`src/rtl/aes_loader_pkg.sv`:
```
// Shared sizing constants, lane type and FSM encoding for the masked byte-serial state loader.
package aes_loader_pkg;

  localparam int NUM_BYTES = 16;
  localparam int WORD_W    = 8;
  localparam int STATE_W   = NUM_BYTES * WORD_W;
  localparam int LANE_W    = 4;

  typedef logic [LANE_W-1:0] lane_t;

  localparam logic [1:0] ST_IDLE = 2'b00;
  localparam logic [1:0] ST_FILL = 2'b01;
  localparam logic [1:0] ST_FULL = 2'b10;

  // Byte k occupies [STATE_W-8k : STATE_W-8k-7] in the [STATE_W:1] numbering.
  function automatic int lane_msb(input lane_t lane);
    return STATE_W - WORD_W * int'(lane);
  endfunction

endpackage

```
`src/rtl/loader_share_buffer.sv`:
```
// Per-share state register written one byte lane at a time.
// It sees only its own share byte, so the two share datapaths stay separate.
module loader_share_buffer
  import aes_loader_pkg::*;
(
  input  logic              clk,
  input  logic              rst,
  input  logic              we_i,
  input  lane_t             lane_i,
  input  logic [WORD_W-1:0] data_i,
  output logic [STATE_W:1]  state_o
);

  logic [STATE_W:1] buf_q, buf_d;

  always_comb begin
    buf_d = buf_q;
    if (we_i) begin
      buf_d[lane_msb(lane_i) -: WORD_W] = data_i;
    end
  end

  always_ff @(posedge clk) begin
    if (rst) begin
      buf_q <= '0;
    end else begin
      buf_q <= buf_d;
    end
  end

  assign state_o = buf_q;

endmodule

```
`src/rtl/masked_state_loader.sv`:
```
// Assembles two 128-bit share states from byte pairs and hands them downstream.
// States: IDLE | one cycle after reset; FILL | accepting bytes; FULL | states presented until consumed.
module masked_state_loader
  import aes_loader_pkg::*;
(
  input  logic              clk,
  input  logic              rst,
  input  logic              abort,
  input  logic              in_valid,
  output logic              in_ready,
  input  logic [WORD_W-1:0] in_share0,
  input  logic [WORD_W-1:0] in_share1,
  output logic              out_valid,
  input  logic              out_ready,
  output logic [STATE_W:1]  out_state_s0,
  output logic [STATE_W:1]  out_state_s1,
  output logic [3:0]        byte_cnt
);

  logic [1:0] state_q, state_d;
  lane_t      cnt_q, cnt_d;
  logic       accept;
  logic       load;

  assign in_ready  = (state_q == ST_FILL);
  assign out_valid = (state_q == ST_FULL);
  assign accept    = in_valid && in_ready;
  // abort wins over a simultaneous accept, so that byte never reaches a buffer.
  assign load      = accept && !abort;

  always_comb begin
    state_d = state_q;
    cnt_d   = cnt_q;
    case (state_q)
      ST_IDLE: state_d = ST_FILL;
      ST_FILL: begin
        if (abort) begin
          cnt_d = '0;
        end else if (accept) begin
          cnt_d = cnt_q + 4'd1;
          if (cnt_q == 4'(NUM_BYTES - 1)) begin
            state_d = ST_FULL;
          end
        end
      end
      ST_FULL: begin
        if (out_ready) begin
          state_d = ST_FILL;
        end
      end
      default: state_d = ST_IDLE;
    endcase
  end

  always_ff @(posedge clk) begin
    if (rst) begin
      state_q <= ST_IDLE;
      cnt_q   <= '0;
    end else begin
      state_q <= state_d;
      cnt_q   <= cnt_d;
    end
  end

  loader_share_buffer u_buf_s0 (
    .clk     (clk),
    .rst     (rst),
    .we_i    (load),
    .lane_i  (cnt_q),
    .data_i  (in_share0),
    .state_o (out_state_s0)
  );

  loader_share_buffer u_buf_s1 (
    .clk     (clk),
    .rst     (rst),
    .we_i    (load),
    .lane_i  (cnt_q),
    .data_i  (in_share1),
    .state_o (out_state_s1)
  );

  assign byte_cnt = cnt_q;

endmodule

```
`config.mk`:
```
export PLATFORM = ihp-sg13g2
export DESIGN_NAME = masked_state_loader
export DESIGN_NICKNAME = d
export VERILOG_FILES = /design/src/rtl/aes_loader_pkg.sv /design/src/rtl/loader_share_buffer.sv /design/src/rtl/masked_state_loader.sv
export SDC_FILE = /design/constraint.sdc
export NUM_CORES = 1
export LEC_CHECK = 0
export BUFFER_PORTS_ARGS = -buffer_cell sg13g2_buf_2
export CAP_MARGIN = 5
export CORE_MARGIN = 17
export CORE_UTILIZATION = 50
export DETAILED_ROUTE_END_ITERATION = 7
export GPL_ROUTABILITY_DRIVEN = 0
export PLACE_DENSITY_LB_ADDON = 0.3
export SLEW_MARGIN = 20
export SYNTH_ARGS = -nofsm -noshare
export SYNTH_HDL_FRONTEND = slang
export SYNTH_SLANG_ARGS = --single-unit
```
`constraint.sdc`:
```
create_clock -name clk -period 1.78 [get_ports clk]
set_input_delay 0.356 -clock clk [delete_from_list [all_inputs] [get_ports clk]]
set_output_delay 0.356 -clock clk [all_outputs]
set_load 0.05 [all_outputs]
```
* Word level (Yosys, flattened, before mapping) *
Cells that the tools add are included.

storage, ports and cells
  output and inout port bits = 262
  flip-flop bits (word level) = 262
  word-level logic and storage cells = 33
  input port bits = 21

cells by class
  muxes and demuxes = 9
  shifts and indexed selects = 3
  reductions and logical operators = 7
  add/sub/neg operators = 3
  eq/ne operators = 7

operators by type and width
  operator                  number
  $shiftx 8x33->136         2
  $bwmux 128                2
  $shift 8x33->136 const A  1
  $neg 32->33               1
  $sub 8x7->9 const A       1
  $mux 2                    4
  $mux 4                    2
  $ne 2x1->1 const B        3
  $pmux 2 s3                1
  $add 4x1->4 const B       1
  $eq 4x4->1 const B        1
  $reduce_and 4->1          1
  $eq 2x1->1 const B        1
  $eq 2x2->1 const B        1
  $logic_and 1x1->1         2
  $logic_not 2->1           1
  $ne 2x2->1 const B        1
  $reduce_and 2->1          1
  $reduce_bool 2->1         1
  $logic_not 1->1           1

* Depth between registers and ports, before layout *
Gate-level depths: netlist of run 1.

  depth in word-level cells = 5
  gate-level depth with buffers = 9
  gate-level depth less buffers = 5

* By module *
From an unflattened synthesis of run 1, not the netlist that was laid out.

second synthesis, totals
  cell total of the unflattened synthesis = 989
  area total of the unflattened synthesis = 21979.6 um^2

modules (own cells, without submodules)
  module                          times used  area each (um^2)  cells an instance  sequential area each (um^2)
  loader_share_buffer (u_buf_s1)  1           10712.2           484                6270.6
  loader_share_buffer (u_buf_s0)  1           10646.9           467                6270.6
  masked_state_loader             1           620.5             38                 293.9

* Worst setup path before layout of run 1 *
No wires, ideal clock.

  path kind = input to register
  from = input port abort
  to = register u_buf_s1.buf_q, in the netlist u_buf_s1.state_o[65]
  stages on the path = 8
  required time = 1.653 ns
  setup slack = 0.394 ns
  path buffers = 4
  data arrival time = 1.259 ns
  setup time = 0.127 ns
  cell sequence = buf_8 > nand3b_1 > buf_4 > buf_16 > nor4_2 > buf_8 > nand2_2 > a21oi_2

on the way
  word-level cells in the longest chain between the ends = 2

RTL lines
  what                    line                       RTL
  start: declaration      masked_state_loader.sv:8   input logic abort,
  $logic_not 1->1         masked_state_loader.sv:29  assign load = accept && !abort;
  $logic_and 1x1->1       masked_state_loader.sv:29
  end signal: assignment  loader_share_buffer.sv:27  buf_q <= buf_d;
  end: declaration        loader_share_buffer.sv:14  logic [STATE_W:1] buf_q, buf_d;

Every way passes these cells.
A chain may end at the register's enable or synchronous reset.

* Worst setup path after layout of run 1 *
  from = register cnt_q[0], in the netlist byte_cnt[0]
  to = register u_buf_s1.buf_q, in the netlist u_buf_s1.state_o[37]

on the way
  word-level cells in the longest chain between the ends = 4
  elaborated cells between the ends (all ways) = 5
  those cells by class = 2 x add/sub; 2 x shift; 1 x mux

RTL lines
  what                                                   line                       RTL
  start: declaration                                     masked_state_loader.sv:21  lane_t cnt_q, cnt_d;
  start signal: assignment                               masked_state_loader.sv:61  cnt_q <= cnt_d;
  $sub 8x7->9 *                                          aes_loader_pkg.sv:17       return STATE_W - WORD_W * int'(lane);
  $neg 32->33 *                                          loader_share_buffer.sv:19  buf_d[lane_msb(lane_i) -: WORD_W] = data_i;
  $shiftx 8x33->136 or $shift 8x33->136 (tied branches)  loader_share_buffer.sv:19
  $bwmux 128 *                                           loader_share_buffer.sv:19

Every way passes the cells marked *; elsewhere a longest branch is shown, timed or not.

==> metrics.txt, run 1 <==
status finished clean; GRT Total Usage 0.115; sequential area share after synthesis 0.604; CTS root buffer buf_8; Peak Freq 666 MHz; n_taps 0; CP Buf/Inv Count 3; RR Endpoint u_buf_s1.state_o[37]; wire length on Metal4 1070 um; Avg Inst Size Synth 18.4 sq um; largest family of logic cells by synthesized area simple AND/OR/NAND/NOR gates; most frequent cell after synthesis nand2_1; vias post-DR 9,637; crit path time final 1500 ps; GRT overflow 0; combinational power share 0.026; Reg2Reg Launch Point byte_cnt[0]; clk sinks 262; Initial Util 0.506; PostCTS Resize Cnt 0; Top delay family on crit path buffers and inverters; simple-gate portion of the synthesized area 0.201; Final Max Tran Viols 0; synth top area cells dfrbpq_1 (60%), nand2_1 (13%), a21oi_1 (8.1%); hold_sp out_ready; slowest stage delay, CP 300 ps; Worst-Skew Late Latency 300 ps; # diodes 0; Die H 240 um; fin area 0.0279 sq mm; Worst Hold Depth 3; top_reg_cell synth dfrbpq_1; Gate Count Post-Synth 1,158; Reg2Reg Setup Slack 280 ps; CP arrival 1660 ps; Sw Ratio 0.152; CP cell instances nand3b_1 -> buf_2 -> nor4_2 -> buf_2 -> buf_1 -> nand2_1 -> a21oi_1; Peak VDD IR 11.8 mV; die area 0.0577 sq mm; most frequent cells after synthesis nand2_1 (380), dfrbpq_1 (262), a21oi_1 (189); Post-Syn Area 0.0213 sq mm; mux cell area share after synthesis 0.0546; period utilization 0.843; CP endpoint kind flop; Reg clk slew, reported paths 30 ps; RSZ-0062 raised after global routing no; # DRC 0; top-area cell type share of the netlist area 0.604; Slew headroom 0.818; Clock Path Buffers 3; CTS tree done; worst-margin pin slew 456 ps; final core utilization 0.663; pins over their fanout limit 0; post-route ant nets 0; final net count 1,810; first-pass GRT wire length 75,700 um; largest net degree at the start of global routing 9; Top Ports 283; number of max-cap violations 0; Layout Skew 6.95 ps; final cell count without fillers 1,795; critical path class reg2reg; H-tree Lvls 3; CP startpoint kind flop; pwr dens 495 mW/mm^2; Routed WL 51,300 um; Compound-Gate Fraction of Synth Area 0.0887; Post-CTS Setup Repair Bufs 0; share of layout cells above drive strength 1 0.216; xor and xnor area share after synthesis 0; final setup violation count 0; synth warn 1; initial antenna violation count 0; Critical Path Fanout Max 8; DPL Wire Length 40,400 um; WL Metal2 26,900 um; P_int 11,700 uW; Critical-path top delay cell nand3b_1; Die Width 240 um; DRT iter0 DRCs 510; Inst Count DP 1,745; Final Hold Fails 0; hold_buf cts 0; worst hold path type in2reg; vias in the first global route 9,815; clock power share 0.394; DRT Pass-1 Iters 4; Layout fillers 2,037; placed instance area 0.0258 sq mm; hold path endpoint state_q[1]; Switching Power 2100 uW; Min Hold Slack 281 ps; Critical Path RT 1940 ps; CTS Buf Count 42; Setup TNS 0 ps; reg2reg path depth 7; flops & latches, synth 262; via/cell ratio 5.37; Netlist cell types 25; Port Buf Inserts 282; Leak 1.06 uW; num rows 54; largest area contributor in the netlist dfrbpq_1; Seq pwr share 0.580; core box area 0.0420 sq mm; Routed wire per std cell 28.6 um; Syn-to-layout area delta 31.1%; Metal3 wire len 23,300 um; CP most frequent cell buf_2
[power groups by stage]
| stage | combinational (uW) | clock (uW) | sequential [uW] |
|---|---|---|---|
| floorplan | 188 | 0 | 8090 |
| detailed placement | 351 | 0 | 8070 |
| CTS | 353 | 5450 | 8000 |
| global placement | 348 | 0 | 8070 |
| finish | 360 | 5440 | 8000 |
| global route | 402 | 5660 | 8000 |
[cells by family (layout without fill, tap and decap cells)]
logic type             Yosys count  after routing
buffers and inverters          108            484
multiplexers                    64             64
AND/OR/NAND/NOR                521            521
other                            1            262
AO/OA/AOI/OAI                  202            202
flip-flops                     262            262
[worst reg2reg max path, stage delays in order, from the launching register on]
cell and delay (ps):
dfrbpq_1 250, nand3b_1 300, buf_2 180, nor4_2 120
buf_2 150, buf_1 190, nand2_1 90, a21oi_1 90
[cells in the final DEF, fill, tap and decap left out, types with 13 or more instances in the layout]
cell type	count
nand2_1	380
buf_2	297
dfrbpq_1	262
tiehi	262
a21oi_1	189
buf_1	124
nor2b_1	81
mux2_1	64
buf_16	40
buf_8	13
[area by class of cell]
| type | instances | area, sq um | area share |
|---|---|---|---|
| tie cells | 262 | 1900 | 0.0682 |
| multi-input cells | 787 | 7310 | 0.262 |
| flip-flops and latches | 262 | 12800 | 0.460 |
| clock buffers | 49 | 2030 | 0.0727 |
| repair buffers | 431 | 3780 | 0.135 |
| inverters | 3 | 16.3 | 0.000586 |
| clock inverters | 1 | 7.26 | 0.000260 |
[sequential cells by signal, summed over array words and instances (netlist names)]
signal,cells
u_buf_s1.state_o,128
byte_cnt,4
state_q,2
u_buf_s0.state_o,128
[through the flow]
stage | total power, uW | worst slack [ps]
floorplan | 8280 | 394
global placement | 8420 | 134
detailed placement | 8420 | 97.2
CTS | 13800 | 277
global route | 14100 | 154
finish | 13800 | 279
[worst max path at each step]
stage | from | to | cells after the start
4_1_cts | state_q[1] | in_ready | 3
5_1_grt | byte_cnt[0] | u_buf_s1.state_o[35] | 7
6_report | byte_cnt[0] | u_buf_s1.state_o[37] | 7
2_1_floorplan | abort | u_buf_s1.state_o[65] | 8
3_5_place_dp | abort | u_buf_s0.state_o[97] | 7
3_3_place_gp | abort | u_buf_s0.state_o[100] | 7
[routing by layer]
metal | share of wire | GRT usage
Metal5 | 0 | 0
Metal3 | 0.45 | 0.184
Metal4 | 0.021 | 0.000907
Metal2 | 0.52 | 0.284
Note: power is estimated with default switching activity, not from simulation.
==> inputs of run 2 (changes only) <==
ABC_AREA = 1   (was default)
clock period = 1.4 ns   (was 1.78 ns; I/O delays follow)
==> metrics.txt, run 2 <==
sequential area share after synthesis 0.553 (-0.0502); slowest stage delay, CP 240 ps (-60 ps); share of layout cells above drive strength 1 0.284 (+0.0684); die area 0.0622 sq mm (+7.8%); Compound-Gate Fraction of Synth Area 0.0207 (-0.0679); wire length on Metal4 2100 um (+96%); Critical-path top delay cell dfrbpq_2; Layout Skew 10.1 ps (+3.15 ps); Gate Count Post-Synth 1,461 (+26%); Clock Path Buffers 3 (unchanged); DRT Pass-1 Iters 5 (+1); pins over their fanout limit 0 (unchanged); GRT Total Usage 0.119 (+0.00386); n_taps 0 (unchanged); Metal3 wire len 26,500 um (+13%); Metal3 Use GR 0.199 (+0.0148); Peak VDD IR 12.4 mV (+4.5%); DPL Wire Length 44,800 um (+11%); Metal4 Usage GRT 0.00446 (+0.00356); Post-Syn Area 0.0232 sq mm (+9.1%); Slew headroom 0.880 (+0.0614); Netlist cell types 21 (-16%); number of max-cap violations 0 (unchanged); vias post-DR 11,400 (+18%); final setup violation count 0 (unchanged); CP endpoint kind flop; Top Ports 283 (unchanged); Die H 249 um (+3.8%); most frequent cells in the layout buf_2 (317), nand2_1 (274), nor2_1 (270); synth warn 1 (unchanged); most frequent cells after synthesis nand2_1 (275), nor2_1 (270), dfrbpq_1 (262); Reg clk slew, reported paths 30 ps (about the same); mux cell area share after synthesis 0 (-0.0546); Final Hold Fails 0 (unchanged); Routed WL 56,800 um (+11%); GRT overflow 0 (unchanged); num rows 56 (+3.7%); simple-gate portion of the synthesized area 0.357 (+0.156); post-route ant nets 0 (unchanged); top-area cell type share of the netlist area 0.553 (-0.0502); # DRC 0 (unchanged); core box area 0.0455 sq mm (+8.3%); status finished clean; Syn-to-layout area delta 31.6%; Routed wire per std cell 26.5 um (-7.3%); Peak Freq 792 MHz (+19%); vias in the first global route 11,700 (+20%); Final Max Tran Viols 0 (unchanged); CTS Buf Count 42 (unchanged); Worst-Skew Late Latency 310 ps (about the same); worst hold path type in2reg; CTS root buffer buf_8; most frequent cell after synthesis nand2_1; CP startpoint kind flop; final core utilization 0.670 (+0.00719); first-pass GRT wire length 84,900 um (+12%); synth top area cells dfrbpq_1 (55%), nand2_1 (8.6%), nor2_1 (8.4%); RSZ-0062 raised after global routing no; clk sinks 262 (unchanged); # diodes 0 (unchanged); largest area contributor in the netlist dfrbpq_1; flops & latches, synth 262 (unchanged); final net count 2,159 (+19%); Metal2 Usage GRT 0.279 (-0.00542); largest family of logic cells by synthesized area simple AND/OR/NAND/NOR gates; Port Buf Inserts 282 (unchanged); Critical Path Fanout Max 8 (unchanged); CTS tree done; period utilization 0.902 (+0.0590); pwr dens 585 mW/mm^2 (+18%); initial antenna violation count 0 (unchanged); CP arrival 1450 ps (-210 ps); hold_buf cts 0 (unchanged); Leak 1.13 uW (+7.0%); Avg Inst Size Synth 15.9 sq um (-14%); worst-margin pin slew 302 ps (-154 ps); top_reg_cell synth dfrbpq_1; DRT iter0 DRCs 770 (+51%); Min Hold Slack 193 ps (-87.8 ps); WL Metal2 28,200 um (+4.9%); critical path class reg2reg; largest net degree at the start of global routing 9 (unchanged); H-tree Lvls 3 (unchanged); Initial Util 0.509 (+0.00362); Die Width 249 um (+3.8%); Critical Path RT 1590 ps (-350 ps); via/cell ratio 5.32 (-0.82%); commonest non-fill, non-tap cell in the layout buf_2; grt peak-use layer Metal2; xor and xnor area share after synthesis 0 (unchanged); CP cell instances inv_2 -> nor3_1 -> buf_2 -> buf_8 -> buf_1 -> nand3_1 -> nand2_1 -> nor2_2; crit path time final 1260 ps (-238 ps)
run 2: cell count changes in the layout (fill, tap and decap cells not counted), moves of 17 or more:
cell     change
nand2_1    -106
nor2_2     +173
nor2b_1     -81
buf_8       +22
inv_1       +26
nor3_1      +17
nor2_1     +261
mux2_1      -64
a21oi_1    -139
buf_2       +20
nand3_1    +215
run 2: worst max-delay path, delay by kind of cell (launching register included):
family                 cells  cell delay (ps)
buffers and inverters      4              540
AND/OR/NAND/NOR            4              360
flip-flops                 1              240
run 2: cells by family after synthesis:
group	Yosys count
simple gates	979
flops	262
buf+inv	166
compound gates	53
other cells	1
run 2: stage by stage:
step | total power, uW | instances | instance area, sq um | setup slack (ps) | setup TNS [ps]
after floorplan | 10700 | 1722 | 25100 | 206 | 0
after global placement | 11000 | 2090 | 28400 | 3.72 | 0
after detailed placement | 11000 | 2090 | 28400 | -39.5 | -471
after CTS | 17900 | 2140 | 30500 | 7.86 | 0
after global routing | 18200 | 2144 | 30500 | 11.5 | 0
final | 17800 | 2144 | 30500 | 137 | 0
run 2: timing repair:
action,4_1_cts,5_1_grt
setup buffers,0,4
gates resized for setup,0,4
setup endpoints to repair,0,94
endpoints found under the hold margin,0,0
run 2: final cells by class:
type                    count  area [sq um]
clock buffers              49          2030
flip-flops and latches    262         12800
inverters                  48           339
fillers                  2256         15000
multi-input cells        1032          8770
tie cells                 262          1900
clock inverters             1          7.26
repair buffers            490          4640
run 2: final timing paths:
kind | startpoint | to | slack [ps] | cells past startpoint
hold reg to reg | u_buf_s1.state_o[76] | u_buf_s1.state_o[76] | 300 | 2
hold / removal | in_share1[5] | u_buf_s1.state_o[70] | 190 | 3
setup / recovery | byte_cnt[3] | u_buf_s1.state_o[64] | 140 | 8
setup reg to reg | byte_cnt[3] | u_buf_s1.state_o[64] | 140 | 8
run 2: layer usage:
| layer | share of wire | vias up |
|---|---|---|
| Metal1 | - | 5946 |
| Metal4 | 0.037 | 2 |
| Metal3 | 0.47 | 290 |
| Metal5 | 0.000035 | - |
| Metal2 | 0.50 | 5178 |
run 2: power by group:
part | switching (uW) | total (uW) | internal [uW]
Sequential | 18.6 | 10200 | 10200
Combinational | 537 | 731 | 194
Clock | 2300 | 6910 | 4610
==> inputs of run 3 (changes only) <==
CORE_UTILIZATION = 56   (was 50)
==> metrics.txt, run 3 (synthesis results as in run 2) <==
status finished clean; Syn-to-layout area delta 31.0%; die area 0.0564 sq mm (-9.3%); Clock Path Buffers 3 (unchanged); most frequent cells in the layout buf_2 (323), nand2_1 (275), nor2_1 (270); largest net degree at the start of global routing 9 (unchanged); Final Max Tran Viols 0 (unchanged); Worst-Skew Late Latency 310 ps (about the same); final setup violation count 0 (unchanged); GRT Total Usage 0.129 (+0.0105); pins over their fanout limit 0 (unchanged); Die H 238 um (-4.8%); H-tree Lvls 3 (unchanged); CP endpoint kind flop; first-pass GRT wire length 83,600 um (-1.6%); Critical Path RT 1590 ps (about the same); final net count 2,155 (-0.19%); Critical Path Fanout Max 8 (unchanged); crit path time final 1320 ps (+56.4 ps); critical path class reg2reg; Peak Freq 758 MHz (-4.3%); final cell count without fillers 2,140 (-0.19%); Reg clk slew, reported paths 20 ps (about the same); vias in the first global route 11,600 (-1.4%); Final Hold Fails 0 (unchanged); number of max-cap violations 0 (unchanged); Slew headroom 0.880 (about the same); CP most frequent cell buf_1; n_taps 0 (unchanged); CP arrival 1510 ps (+60 ps); post-route ant nets 0 (unchanged); Die Width 238 um (-4.8%); share of layout cells above drive strength 1 0.283 (-0.00134); period utilization 0.942 (+0.0403); GRT overflow 0 (unchanged); hold_buf cts 0 (unchanged); worst-margin pin slew 301 ps (-1.20 ps); Routed WL 56,100 um (-1.2%); vias post-DR 11,400 (-0.15%); commonest non-fill, non-tap cell in the layout buf_2; DPL Wire Length 44,600 um (-0.33%); Inst Count DP 2,089 (-0.048%); CTS root buffer buf_8; Layout Skew 5.82 ps (-4.28 ps); fin area 0.0304 sq mm (-0.42%); worst hold path type in2reg; CP startpoint kind flop; initial antenna violation count 0 (unchanged); clk sinks 262 (unchanged); CP cell instances buf_1 -> nor3_2 -> buf_1 -> buf_1 -> nand3_1 -> nand2_1 -> nor2_2; Setup TNS 0 ps (unchanged); # diodes 0 (unchanged); core box area 0.0407 sq mm (-11%); via/cell ratio 5.33 (about the same); num rows 53 (-5.4%); DRT Pass-1 Iters 4 (-1); CTS Buf Count 42 (unchanged); # DRC 0 (unchanged); Routed wire per std cell 26.2 um (-1.1%); Critical-path top delay cell dfrbpq_1; Leak 0.840 uW (-26%); Top Ports 283 (unchanged); placed instance area 0.0283 sq mm (-0.37%); CTS tree done; slowest stage delay, CP 240 ps (about the same); RSZ-0062 raised after global routing yes; Peak VDD IR 31.8 mV (+160%); Initial Util 0.570 (+0.0607); pwr dens 586 mW/mm^2 (+0.25%); DRT iter0 DRCs 699 (-9.2%); Port Buf Inserts 282 (unchanged)
==> run 3: changes by cell type in the layout (fill, tap and decap cells not counted), sizes merged <==
cell	delta
buf	-4
==> run 3: what timing repair did <==
action	CTS	global route
endpoints found under the setup margin	6	13
setup buffers	0	1
gates resized for setup	2	5
==> run 3: area by class of cell <==
cell class / count / area (sq um)
clock inverter: 1 / 7.26
inverter: 48 / 337
fill: 1834 / 10300
multi-input combinational: 1032 / 8760
timing repair buffer: 486 / 4510
clock buffer: 49 / 2030
sequential: 262 / 12800
tie: 262 / 1900
==> run 3: final timing paths <==
check                             from  slack [ps]                    to  cells after the start
hold reg to reg   u_buf_s1.state_o[69]         300  u_buf_s1.state_o[69]                      2
hold / removal            in_share1[7]         190   u_buf_s1.state_o[8]                      3
setup reg to reg           byte_cnt[0]          80  u_buf_s0.state_o[47]                      7
setup / recovery           byte_cnt[0]          80  u_buf_s0.state_o[47]                      7
==> run 3: critical path, delay by kind of cell (launching register included) <==
kind          cells  cell delay [ps]
flops             1              240
simple gates      4              420
buf+inv           3              540
==> run 3: through the flow <==
step / utilization / setup slack, ps / hold slack (ps) / power, uW
floorplan: - / 206 / 342 / 10700
global placement: 0.696 / 19.9 / 289 / 11000
detailed placement: 0.696 / -76.0 / 291 / 11000
CTS: 0.746 / 70.4 / 164 / 17800
global route: 0.747 / -10.8 / 154 / 18200
finish: 0.747 / 80.7 / 188 / 17800
==> run 3: routing by layer <==
metal,global-route usage,vias to the layer above,routed length (um)
Metal3,0.210,348,25400
Metal1,-,5939,-
Metal4,0.00109,2,2280
Metal5,0,-,5
Metal2,0.316,5110,28400
==> run 3: where the power goes <==
part | internal [uW] | switching [uW] | total [uW]
combinational | 185 | 535 | 721
clock | 4610 | 2280 | 6890
sequential | 10200 | 19.7 | 10200
